**config.mk**
```make
export PLATFORM = asap7
export DESIGN_NAME = acum_loader
export DESIGN_NICKNAME = d
export VERILOG_FILES = /design/src/rtl/acum_loader.sv
export SDC_FILE = /design/constraint.sdc
export NUM_CORES = 1
export LEC_CHECK = 0
export BUFFER_PORTS_ARGS = -buffer_cell BUFx2_ASAP7_75t_R
export CORE_MARGIN = 1
export CORE_UTILIZATION = 50
export CORNER = TC
export CTS_CLUSTER_SIZE = 16
export DETAILED_ROUTE_END_ITERATION = 12
export GPL_ROUTABILITY_DRIVEN = 1
export PLACE_DENSITY = 0.86
export REMOVE_ABC_BUFFERS = 1
export SETUP_SLACK_MARGIN = 20.0
export SKIP_CTS_REPAIR_TIMING = 1
export SLEW_MARGIN = 10
export SYNTH_ARGS = -nofsm -noshare
export SYNTH_HDL_FRONTEND = slang
export SYNTH_SLANG_ARGS = --single-unit
```
**constraint.sdc**
```tcl
# times in ps, capacitances in fF
create_clock -name clk -period 600 [get_ports clk]
set_input_delay 60 -clock clk [delete_from_list [all_inputs] [get_ports clk]]
set_output_delay 60 -clock clk [all_outputs]
set_load 1 [all_outputs]
```
**src/rtl/acum_loader.sv**
```systemverilog
// Sequencer that loads a target value into the adder-plus-accumulator datapath:
// clear pulse, then operand beats whose increments sum exactly to the target.
module acum_loader #(
  parameter int NB_TARGET = 6,
  parameter int NB_OPER   = 3,
  parameter int NB_BEATS  = 3
) (
  input  logic                 clk,
  input  logic                 i_rst,
  input  logic [NB_TARGET-1:0] i_target,
  input  logic                 i_valid,
  output logic                 o_ready,
  output logic [NB_OPER-1:0]   o_data1,
  output logic [NB_OPER-1:0]   o_data2,
  output logic [1:0]           o_sel,
  output logic                 o_valid,
  input  logic                 i_ready,
  output logic                 o_clear,
  output logic                 o_done,
  output logic [NB_BEATS-1:0]  o_beats
);

  typedef enum logic [1:0] {IDLE, CLEAR, ISSUE, DONE} state_t;
  typedef enum logic [1:0] {
    SEL_D1   = 2'b00,
    SEL_D2   = 2'b01,
    SEL_ADD  = 2'b10,
    SEL_ZERO = 2'b11
  } sel_t;

  localparam logic [NB_OPER-1:0]   OPER_MAX_N = NB_OPER'((1 << NB_OPER) - 1);
  localparam logic [NB_TARGET-1:0] OPER_MAX   = NB_TARGET'((1 << NB_OPER) - 1);
  localparam logic [NB_TARGET-1:0] INC_MAX    = NB_TARGET'(2 * ((1 << NB_OPER) - 1));

  state_t                state_q, state_d;
  logic [NB_TARGET-1:0]  rem_q, rem_d;
  logic [NB_BEATS-1:0]   beats_q, beats_d;
  logic [NB_OPER-1:0]    op1, op2;
  sel_t                  op_sel;
  logic [NB_TARGET-1:0]  inc;

  // Beat operands depend on the registered remainder only, so they hold
  // steady for as long as the downstream stalls.
  always_comb begin
    // NOTE: every combinational output gets a default first so no path leaves
    // it unassigned; otherwise synthesis infers a latch.
    op1    = '0;
    op2    = '0;
    op_sel = SEL_ZERO;
    inc    = '0;
    if (rem_q >= INC_MAX) begin
      op1    = OPER_MAX_N;
      op2    = OPER_MAX_N;
      op_sel = SEL_ADD;
      inc    = INC_MAX;
    end else if (rem_q > OPER_MAX) begin
      op1    = OPER_MAX_N;
      op2    = NB_OPER'(rem_q - OPER_MAX);
      op_sel = SEL_ADD;
      inc    = rem_q;
    end else if (rem_q != '0) begin
      op1    = NB_OPER'(rem_q);
      op_sel = SEL_D1;
      inc    = rem_q;
    end
  end

  always_comb begin
    state_d = state_q;
    rem_d   = rem_q;
    beats_d = beats_q;
    unique case (state_q)
      IDLE: begin
        if (i_valid) begin
          rem_d   = i_target;
          beats_d = '0;
          state_d = CLEAR;
        end
      end
      CLEAR: state_d = (rem_q != '0) ? ISSUE : DONE;
      ISSUE: begin
        if (i_ready) begin
          rem_d   = rem_q - inc;
          beats_d = beats_q + NB_BEATS'(1);
          if (rem_d == '0) state_d = DONE;
        end
      end
      DONE:    state_d = IDLE;
      default: state_d = IDLE;
    endcase
  end

  always_ff @(posedge clk or posedge i_rst) begin
    // NOTE: state registers use non-blocking assignments so every flop samples
    // the pre-edge values regardless of statement order.
    if (i_rst) begin
      state_q <= IDLE;
      rem_q   <= '0;
      beats_q <= '0;
    end else begin
      state_q <= state_d;
      rem_q   <= rem_d;
      beats_q <= beats_d;
    end
  end

  // Outside ISSUE the datapath sees operands of zero with the zero select.
  assign o_ready = (state_q == IDLE);
  assign o_clear = (state_q == CLEAR);
  assign o_valid = (state_q == ISSUE);
  assign o_done  = (state_q == DONE);
  assign o_data1 = o_valid ? op1 : '0;
  assign o_data2 = o_valid ? op2 : '0;
  assign o_sel   = o_valid ? op_sel : SEL_ZERO;
  assign o_beats = beats_q;

endmodule
```
# == Word level (Yosys, flattened, before mapping) ==
# Index checks and enable logic that the tools add are counted.
# op_classes
n_div,0
n_eq_ne,6
muxes,25
bitwise,0
n_reduce_logical,6
order_cmp,2
multipliers,0
shift,0
addsub,3
# ops
cell,count
2-to-1 mux 6 bit,5
2-to-1 mux 3 bit,9
2-to-1 mux 2 bit,7
case mux 6 bit (2 select lines),1
case mux 2 bit (4 select lines),1
"greater-or-equal comparator 6 x 4 -> 1 bit, second input constant",1
"> comparator 6 x 3 -> 1 bit, second input constant",1
logical NOT 6 bit,1
case mux 3 bit (2 select lines),1
AND reduction 3 bit,2
nonzero test 6 bit,1
subtractor 6 bit,1
"== test 2 bit, second input constant",2
"inequality test 2 x 1 -> 1 bit, second input constant",2
"adder 3 x 1 -> 3 bit, second input constant",1
"subtractor 3 bit, second input constant",1
"== test 2 x 1 -> 1 bit, second input constant",1
logical NOT 2 bit,1
"inequality test 2 bit, second input constant",1
nonzero test 2 bit,1
2-to-1 mux 1 bit,1
# word_totals
register_bits,11
mem_bits_rw,0
wordCells,45
in_bits,10
romBits,0
mem_count,0
latchBits,0

# == Longest topological paths before layout ==
# Gate-level depths: netlist (run 1).
# depth
ltp_word,9
mapped_depth,5
ltp_nobuf,5

# == Worst setup path after synthesis (run 1) ==
# Ideal clock, no wire load.
# synth_timing
path_kind,reg2out
start,reg state_q[1]
end,out o_data2[0]
n_path_buf,1
path_slack_ps,343.2
required_time_ps,540.0
t_arrival_ps,196.8
stages_incl_launch_ff,6
cell_sequence,DFFASRHQNx1 INVx3 NAND2x2 BUFx3 AO21x1 NAND2x1
# synth_via
elab_chain_len,2
# synth_lines
element,line_no,source
"start, declared",35,"state_t state_q, state_d;"
"start signal, assigned",101,state_q <= state_d;
== test 2 bit,110,assign o_valid = (state_q == ISSUE);
2-to-1 mux 3 bit,113,assign o_data2 = o_valid ? op2 : '0;
"end, declared",14,"output logic [NB_OPER-1:0] o_data2,"
# Every way passes these cells.

# == Worst setup path after layout (run 1) ==
# layout_timing
start,reg state_q[0]
end,out o_data1[1]
# layout_via
elab_chain_len,2
# layout_lines
element,line_no,source
== test 2 bit,110,
2-to-1 mux 3 bit,112,assign o_data1 = o_valid ? op1 : '0;
"end, declared",13,"output logic [NB_OPER-1:0] o_data1,"
# Every way passes these cells.

==> results of run 1 <==
[layout by cell type (no fill, tap or decap)]
master / instances
NOR2x1: 2
OA211x2: 2
OR3x1: 8
AO21x1: 5
AND2x4: 1
AO21x2: 1
AND5x1: 1
XNOR2x2: 1
AOI211x1: 1
NAND2x2: 1
TIEHIx1: 11
AOI22x1: 2
BUFx2: 28
AOI21x1: 3
AND4x1: 1
INVx3: 1
AO32x1: 2
OA22x2: 1
NAND2x1: 5
OAI22x1: 2
OR2x2: 1
INVx2: 1
DFFASRHQNx1: 11
OA21x2: 9
AND2x2: 3
OAI21x1: 1
INVx1: 13
AND3x1: 9
[power groups by stage]
stage,Combinational [W],Sequential (W),Clock (W)
floorplan,0.0000888,0.0000525,0
global placement,0.000114,0.0000546,0
detailed placement,0.000115,0.0000548,0
CTS,0.000116,0.0000541,0.0000143
global route,0.000121,0.0000551,0.0000150
finish,0.000115,0.0000541,0.0000142
[layer usage]
layer	up-vias	share of wire (%)
M2	478	34
M7	-	0
M6	0	0
M4	13	16
M1	378	-
M5	0	4.0
M3	66	45
[state kept, by name, indices dropped and copies added (netlist names)]
name / flops
o_beats: 3
state_q: 2
rem_q: 6
[cells by family after synthesis]
family,Yosys count,share of synthesized area [%]
other,1,0.378
AO/OA/AOI/OAI,29,28.5
buffers and inverters,17,8.07
AND/OR/NAND/NOR,32,25.6
flip-flops,11,36.1
XOR/XNOR,1,1.39
[per-stage QoR]
step	hold WS (ps)	cells
3_3_place_gp	68.9	157
5_1_grt	36.0	161
6_report	35.7	161
2_1_floorplan	61.6	99
3_5_place_dp	69.9	157
4_1_cts	37.4	161
[area by class of cell]
class / count / area, sq um / area share, %
Clock buffer: 4 / 0.292 / 1.97
Inverter: 15 / 0.700 / 4.73
Multi-Input combinational cell: 62 / 6.42 / 43.3
Sequential cell: 11 / 4.17 / 28.2
Tap cell: 34 / 0.991 / 6.70
Tie cell: 11 / 0.481 / 3.25
Timing Repair Buffer: 24 / 1.75 / 11.8
[how the worst max path moves through the flow]
stage                 end  slack, ps  cells after the start
2_1_floorplan  o_data2[0]        349                      3
3_3_place_gp   o_data2[0]        320                      4
3_5_place_dp   o_data2[1]        314                      4
4_1_cts        o_data2[1]        267                      4
5_1_grt        o_data1[1]        257                      4
6_report       o_data1[1]        265                      4
[worst max-delay path: stages (launching register included)]
cell and delay [ps]:
DFFASRHQNx1 104, NAND2x2 56, INVx2 27, OA21x2 25, BUFx2 19
[cell usage after synthesis]
| cell | number | area (sq um) |
|---|---|---|
| AND2x2 | 3 | 0.262 |
| AND2x4 | 1 | 0.146 |
| AND3x1 | 9 | 0.787 |
| AND4x1 | 1 | 0.102 |
| AND5x1 | 1 | 0.117 |
| AO21x1 | 5 | 0.437 |
| AO21x2 | 1 | 0.102 |
| AO32x1 | 2 | 0.233 |
| AOI211x1 | 1 | 0.175 |
| AOI21x1 | 3 | 0.350 |
| AOI22x1 | 2 | 0.292 |
| BUFx3 | 1 | 0.0875 |
| BUFx6f | 1 | 0.146 |
| DFFASRHQNx1 | 11 | 4.17 |
| INVx1 | 13 | 0.569 |
| INVx2 | 1 | 0.0583 |
| INVx3 | 1 | 0.0729 |
| NAND2x1 | 5 | 0.437 |
| NAND2x2 | 1 | 0.146 |
| NOR2x1 | 2 | 0.175 |
| OA211x2 | 2 | 0.233 |
| OA21x2 | 9 | 0.919 |
| OA22x2 | 1 | 0.146 |
| OAI21x1 | 1 | 0.117 |
| OAI22x1 | 2 | 0.292 |
| OR2x2 | 1 | 0.0875 |
| OR3x1 | 8 | 0.700 |
| TIEHIx1 | 1 | 0.0437 |
| XNOR2x2 | 1 | 0.160 |
==> flow_summary.toml, run 1 <==
[outcome]
outcome = "finished, final reports clean"

[die]
dieArea_sq_um = 46.3
die_w_um = 6.81
rows = 17
start_util_pct = 53.0
io_pins = 25
fp.dieH_um = 6.81
core_area_sq_um = 21.8

[sta]
clock-skew-final_ps = 3.04
finalCritPeriodShare_pct = 55.9
slew_viol_final = 0
timing.final.ws_setup_ps = 265
fin_crit_ps = 335
max_slew_margin_pct = 65.8
rsz0062_at_grt = "no"
tns_ps = 0
setup_viol_count_final = 0
worst_pin_slew_ps = 109
hold_viol = 0
clock.fmax_mhz = 2980

[routing]
route.detailed.drc = 0
wl_m2_um = 77
wl_per_cell_um = 1.41
viasPerCell = 5.81
drtIter0Drc = 15
dr_wl_m4_um = 36
m3_length_um = 103
drt-total-wl_um = 227
drtAntennaViolNets = 0
dr.pass1.iters = 3
num_vias = 935

[setup_path]
crit_fanout = 13
crit_required_ps = 540
worstSetupPathType = "reg -> out"
ff2ff_path_depth = 4
timing.rr.end = "state_q[0]$_DFFE_PP0P_"
startpoint = "state_q[0]$_DFFE_PP0P_"
arrival_ps = 275
reg2reg_from = "state_q[0]$_DFFE_PP0P_"
cp-end-kind = "primary output"
worstSetupStartpointType = "flip-flop"
rrSetupSlack_ps = 354

[global_routing]
grt_pass1_wl_um = 363
grtUsagem4_pct = 3.62
m2_usage_pct = 13.5
grt_pass1_vias = 917
grt.total_usage_pct = 6.41
top_usage_layer = "M2"
grt_overflow = 0
grt_max_degree = 14
grt_util_m3_pct = 11.9

[logic_synthesis]
synth_cell_types = 29
ys_seq_area_share_pct = 36.1
syn_area_sq_um = 11.6
synthCells = 91
synth_seq_cells = 11
ys_warn_count = 1
avgSynthCellArea_sq_um = 0.127

[final_layout]
drive_gt1_share_pct = 39.4
nets = 138
utilization_pct = 67.8
nFillCells = 135
stdcell_area_sq_um = 14.8
n_antenna_cell = 0
syn_to_final_growth_pct = 28.0

[clocking]
cts-root-buf = "BUFx2"
cts_tree = "built"
cts_num_sinks = 11
cts_buffers = 3
clk_pin_slew_ps = 22
clock_latency_ps = 41
h-tree-depth = 1
clock_path_buffers = 2

[power]
total_power_w = 0.000183
power_frac_seq_pct = 29.5
p_int_w = 0.000103
switchingPower_w = 0.0000808
p_comb_share_pct = 62.8
leakagePower_nw = 9.76
pwr-share-clk_pct = 7.7
p_per_area_nw_per_um2 = 12400
swShare_pct = 44.1
ir_drop_mv = 4.23

[place]
place_ws_ps = 314
dpl.hpwl_um = 187
port_buffers = 24
place_congestion = 0.476
placed_cell_area_sq_um = 14.5

[hold_path]
hp-class = "in -> async"

[run]
maxCapViolCount = 0
Note: power is estimated with default switching activity, not from simulation.
==> run 2, diff against run 1 <==
- ABC_AREA: default -> 1
- CORE_UTILIZATION: 50 -> 49
- clock period: 600 -> 283 ps (I/O delays scaled with it)
==> flow_summary.toml, run 2 <==
[outcome]
outcome = "finished, final reports clean"

[setup_path]
arrival_ps = 252
slowest_delay_ps = 79
worstSetupStartpointType = "flip-flop"
worstSetupPathType = "reg -> out"
cp_num_buf_inv = 1
crit_family = "simple AND/OR/NAND/NOR gates"
cp-end-kind = "primary output"
cp_slowest_cell = "DFFASRHQNx1"
crit_fanout = 4
crit_top_cell = "NAND2x1"
crit_required_ps = 255
cp_cell_sequence = "NOR2x1, NAND2x1, NAND2x1, NAND2x1, OAI21x1, BUFx3"

[sta]
timing.final.ws_setup_ps = 2.56
clock.fmax_mhz = 3570
fin_crit_ps = 280
slew_viol_final = 0
rsz0062_at_grt = "yes"
setup_viol_count_final = 0
max_slew_margin_pct = 68.2
finalCritPeriodShare_pct = 99.1
clock-skew-final_ps = 2.75
worst_pin_slew_ps = 102
hold_viol = 0

[place]
place_ws_ps = 36.0
dpl.hpwl_um = 224
place_congestion = 0.491
port_buffers = 24

[die]
fp.dieH_um = 7.40
die_w_um = 7.40
core_area_sq_um = 27.4
rows = 19
start_util_pct = 52.1
dieArea_sq_um = 54.8
io_pins = 25

[routing]
dr_wl_m4_um = 36
num_vias = 1184
route.detailed.drc = 0
drtAntennaViolNets = 0
highest_layer = "M5"
drt-total-wl_um = 344
m3_length_um = 180
drtIter0Drc = 7
wl_m2_um = 116
viasPerCell = 5.69
dr.pass1.iters = 2
wl_per_cell_um = 1.65

[global_routing]
grt_overflow = 0
grt.total_usage_pct = 6.81
grt_pass1_wl_um = 453
grt_max_degree = 14
grt_pass1_vias = 1007

[logic_synthesis]
ys_seq_area_share_pct = 29.2
netlist.area_leader.share_pct = 29.2
yosysMostFrequentCell = "NOR2x1"
synth.area.top_cells = "DFFASRHQNx1 (29%), NOR2x1 (9.2%), OAI21x1 (8.2%)"
synth_cell_types = 23
synth_seq_cells = 11
synthCells = 113
syn_area_sq_um = 14.3
synth_flop_cell = "DFFASRHQNx1"
avgSynthCellArea_sq_um = 0.126
yosys-top-cells-count = "NOR2x1 (15), NAND2x1 (12), DFFASRHQNx1 (11), INVx1 (11), OAI21x1 (10)"
yosysTopAreaCell = "DFFASRHQNx1"
ys_warn_count = 1
async_flop_share_pct = 100

[final_layout]
layout_commonest_cell = "BUFx3"
most-common-layout-cells = "BUFx3 (28), BUFx2 (22), NOR2x1 (14)"
nets = 181
largest_reg_flops = 6
syn_to_final_growth_pct = 37.5
nFillCells = 152
utilization_pct = 71.6
drive_gt1_share_pct = 47.1
n_antenna_cell = 0
largest_register = "rem_q"

[clocking]
clock_latency_ps = 41
cts_buffers = 3
cts_tree = "built"
cts_num_sinks = 11
clk_pin_slew_ps = 23
h-tree-depth = 1
cts-root-buf = "BUFx2"
clock_path_buffers = 2

[run]
maxCapViolCount = 0

[power]
leakagePower_nw = 14.3
ir_drop_mv = 16.8
p_per_area_nw_per_um2 = 29900

[hold_path]
hp-class = "in -> async"
run 2: kinds of logic (layout without fill, tap and decap cells):
group           Yosys count  after routing  synth area share, %
simple gates             46             46                 32.6
compound gates           32             32                 25.1
buf+inv                  20             67                 9.49
flops                    11             11                 29.2
xor+xnor                  3              3                 3.37
other cells               1             11                0.306
run 2: final timing paths:
kind,cells past startpoint,from,slack (ps),endpoint
worst max-delay path,6,rem_q[3]$_DFFE_PP0P_,3,o_data2[1]
worst min-delay path,2,i_rst,7,rem_q[3]$_DFFE_PP0P_
worst max register to register,8,state_q[1]$_DFFE_PP0P_,32,rem_q[4]$_DFFE_PP0P_
worst min register to register,2,rem_q[5]$_DFFE_PP0P_,81,rem_q[5]$_DFFE_PP0P_
max in group asynchronous,2,i_rst,254,rem_q[5]$_DFFE_PP0P_
min in group clk,3,i_target[0],8,rem_q[0]$_DFFE_PP0P_
run 2: report_power, final:
group / internal (W) / total, W / switching [W] / leakage [nW]
Clock: 0.0000143 / 0.0000307 / 0.0000163 / 0.273
Combinational: 0.000221 / 0.000448 / 0.000226 / 12.1
Sequential: 0.0000785 / 0.000109 / 0.0000306 / 1.90
run 2: area by class of cell:
class / count / area [sq um] / share of cell area [%]
tap: 38 / 1.11 / 5.64
inverter: 15 / 0.758 / 3.86
timing repair buffer: 48 / 4.05 / 20.6
sequential: 11 / 4.17 / 21.2
clock buffer: 4 / 0.292 / 1.48
multi-input combinational: 81 / 8.78 / 44.7
tie: 11 / 0.481 / 2.45
run 2: per-stage QoR:
step	instance area [sq um]	cells	hold WS (ps)	TNS, ps	total power [W]
floorplan	14.1	118	29.9	0	0.000385
global placement	17.2	183	53.4	0	0.000458
detailed placement	17.2	183	53.7	0	0.000464
CTS	17.5	187	5.27	-24.7	0.000495
global route	19.6	208	5.43	-8.59	0.000608
finish	19.6	208	6.68	0	0.000587
run 2: metal layers:
layer,track usage (%),vias to the layer above
M7,0,-
M6,0,0
M5,2.85,0
M4,3.11,14
M3,13.2,81
M2,14.4,626
M1,-,463
==> run 3, diff against run 2 <==
- CELL_PAD_IN_SITES_DETAIL_PLACEMENT: default -> 1
- CELL_PAD_IN_SITES_GLOBAL_PLACEMENT: default -> 2
- CORE_UTILIZATION: 49 -> 31
==> flow_summary.toml, run 3 (synthesized netlist as in run 2, its figures left out) <==
[outcome]
outcome = "finished, final reports clean"

[sta]
finalCritPeriodShare_pct = 95.5
fin_crit_ps = 270
clock.fmax_mhz = 3700
max_slew_margin_pct = 68.7
rsz0062_at_grt = "yes"
hold_viol = 0
setup_viol_count_final = 0
slew_viol_final = 0
worst_pin_slew_ps = 100
clock-skew-final_ps = 2.58

[setup_path]
worstSetupStartpointType = "flip-flop"
slowest_delay_ps = 79
cp_cell_sequence = "NOR2x1, XOR2x2, NOR2x1, OA21x2, BUFx3"
crit_top_cell = "NOR2x1"
worstSetupPathType = "reg -> out"
arrival_ps = 242
crit_required_ps = 255
crit_fanout = 5
crit_family = "flip-flops"
startpoint = "rem_q[1]$_DFFE_PP0P_"
cp_slowest_cell = "DFFASRHQNx1"
reg2reg_from = "state_q[0]$_DFFE_PP0P_"
cp_num_buf_inv = 1
rrSetupSlack_ps = 36
cp-end-kind = "primary output"

[die]
core_area_sq_um = 43.7
io_pins = 25
start_util_pct = 32.7
dieArea_sq_um = 77.2
fp.dieH_um = 8.79
die_w_um = 8.79
rows = 24

[final_layout]
n_antenna_cell = 0
drive_gt1_share_pct = 48.0
nets = 184
stdcell_area_sq_um = 20.1
most-common-layout-cells = "BUFx3 (28), BUFx2 (26), NOR2x1 (14)"
largest_reg_flops = 6
syn_to_final_growth_pct = 40.5
layout_commonest_cell = "BUFx3"
largest_register = "rem_q"

[global_routing]
top_usage_layer = "M3"
grt_overflow = 0
grt.total_usage_pct = 5.41
grtUsagem4_pct = 1.72
grt_pass1_vias = 1131
grt_max_degree = 14
grt_pass1_wl_um = 528
grt_util_m3_pct = 11.7
m2_usage_pct = 10.8

[clocking]
cts-root-buf = "BUFx2"
clk_pin_slew_ps = 23
cts_tree = "built"
h-tree-depth = 1
cts_num_sinks = 11
clock_path_buffers = 2
cts_buffers = 3
clock_latency_ps = 41

[routing]
drtAntennaViolNets = 0
wl_per_cell_um = 1.60
num_vias = 1160
viasPerCell = 5.25
dr.pass1.iters = 2
route.detailed.drc = 0
drt-total-wl_um = 353
drtIter0Drc = 16

[place]
placed_cell_area_sq_um = 17.5
place_congestion = 0.489
dpl.hpwl_um = 259
port_buffers = 24

[power]
total_power_w = 0.000584
leakagePower_nw = 14.4
ir_drop_mv = 4.58
p_per_area_nw_per_um2 = 29100

[hold_path]
hp-class = "in -> async"

[run]
maxCapViolCount = 0
run 3: area by class of cell:
type	instances	area [sq um]
fill	318	23.7
tie	11	0.481
inverter	15	0.758
multi-input combinational	81	8.78
sequential	11	4.17
clock buffer	4	0.292
timing repair buffer	51	4.20
tap	48	1.40
run 3: layer usage:
metal	wire, um	share of wire [%]
M5	13	3.7
M3	187	53
M4	20	5.7
M2	131	37
M7	0	0
M6	0	0
run 3: final timing paths:
kind / depth (start not counted) / end
max: 5 / o_data2[2]
min: 2 / o_beats[0]$_DFFE_PP0P_
max reg2reg: 8 / rem_q[5]$_DFFE_PP0P_
min reg2reg: 2 / rem_q[5]$_DFFE_PP0P_
max in group asynchronous: 2 / rem_q[4]$_DFFE_PP0P_
min in group clk: 3 / rem_q[2]$_DFFE_PP0P_
run 3: through the flow:
step	TNS, ps	util [%]	instances	hold WS (ps)	setup slack (ps)
3_5_place_dp	0	40.1	193	54.9	26.1
2_1_floorplan	0	-	118	29.9	31.1
6_report	0	45.9	221	6.29	12.7
3_3_place_gp	0	40.1	193	53.5	36.3
4_1_cts	-19.6	40.7	197	6.00	-17.1
5_1_grt	0	45.9	221	6.51	2.36
run 3: where the power goes:
group / switching [W] / internal (W) / total, W / leakage, nW
clock: 0.0000165 / 0.0000143 / 0.0000308 / 0.273
combinational: 0.000224 / 0.000221 / 0.000445 / 12.2
sequential: 0.0000305 / 0.0000785 / 0.000109 / 1.90
run 3: worst register-to-register path, stage delays in order, from the launching register on:
cell	delay, ps
DFFASRHQNx1	84
BUFx3	34
NAND2x2	13
BUFx6f	21
BUFx3	20
NOR2x1	15
NAND2x1	18
OAI21x1	13
AOI21x1	12
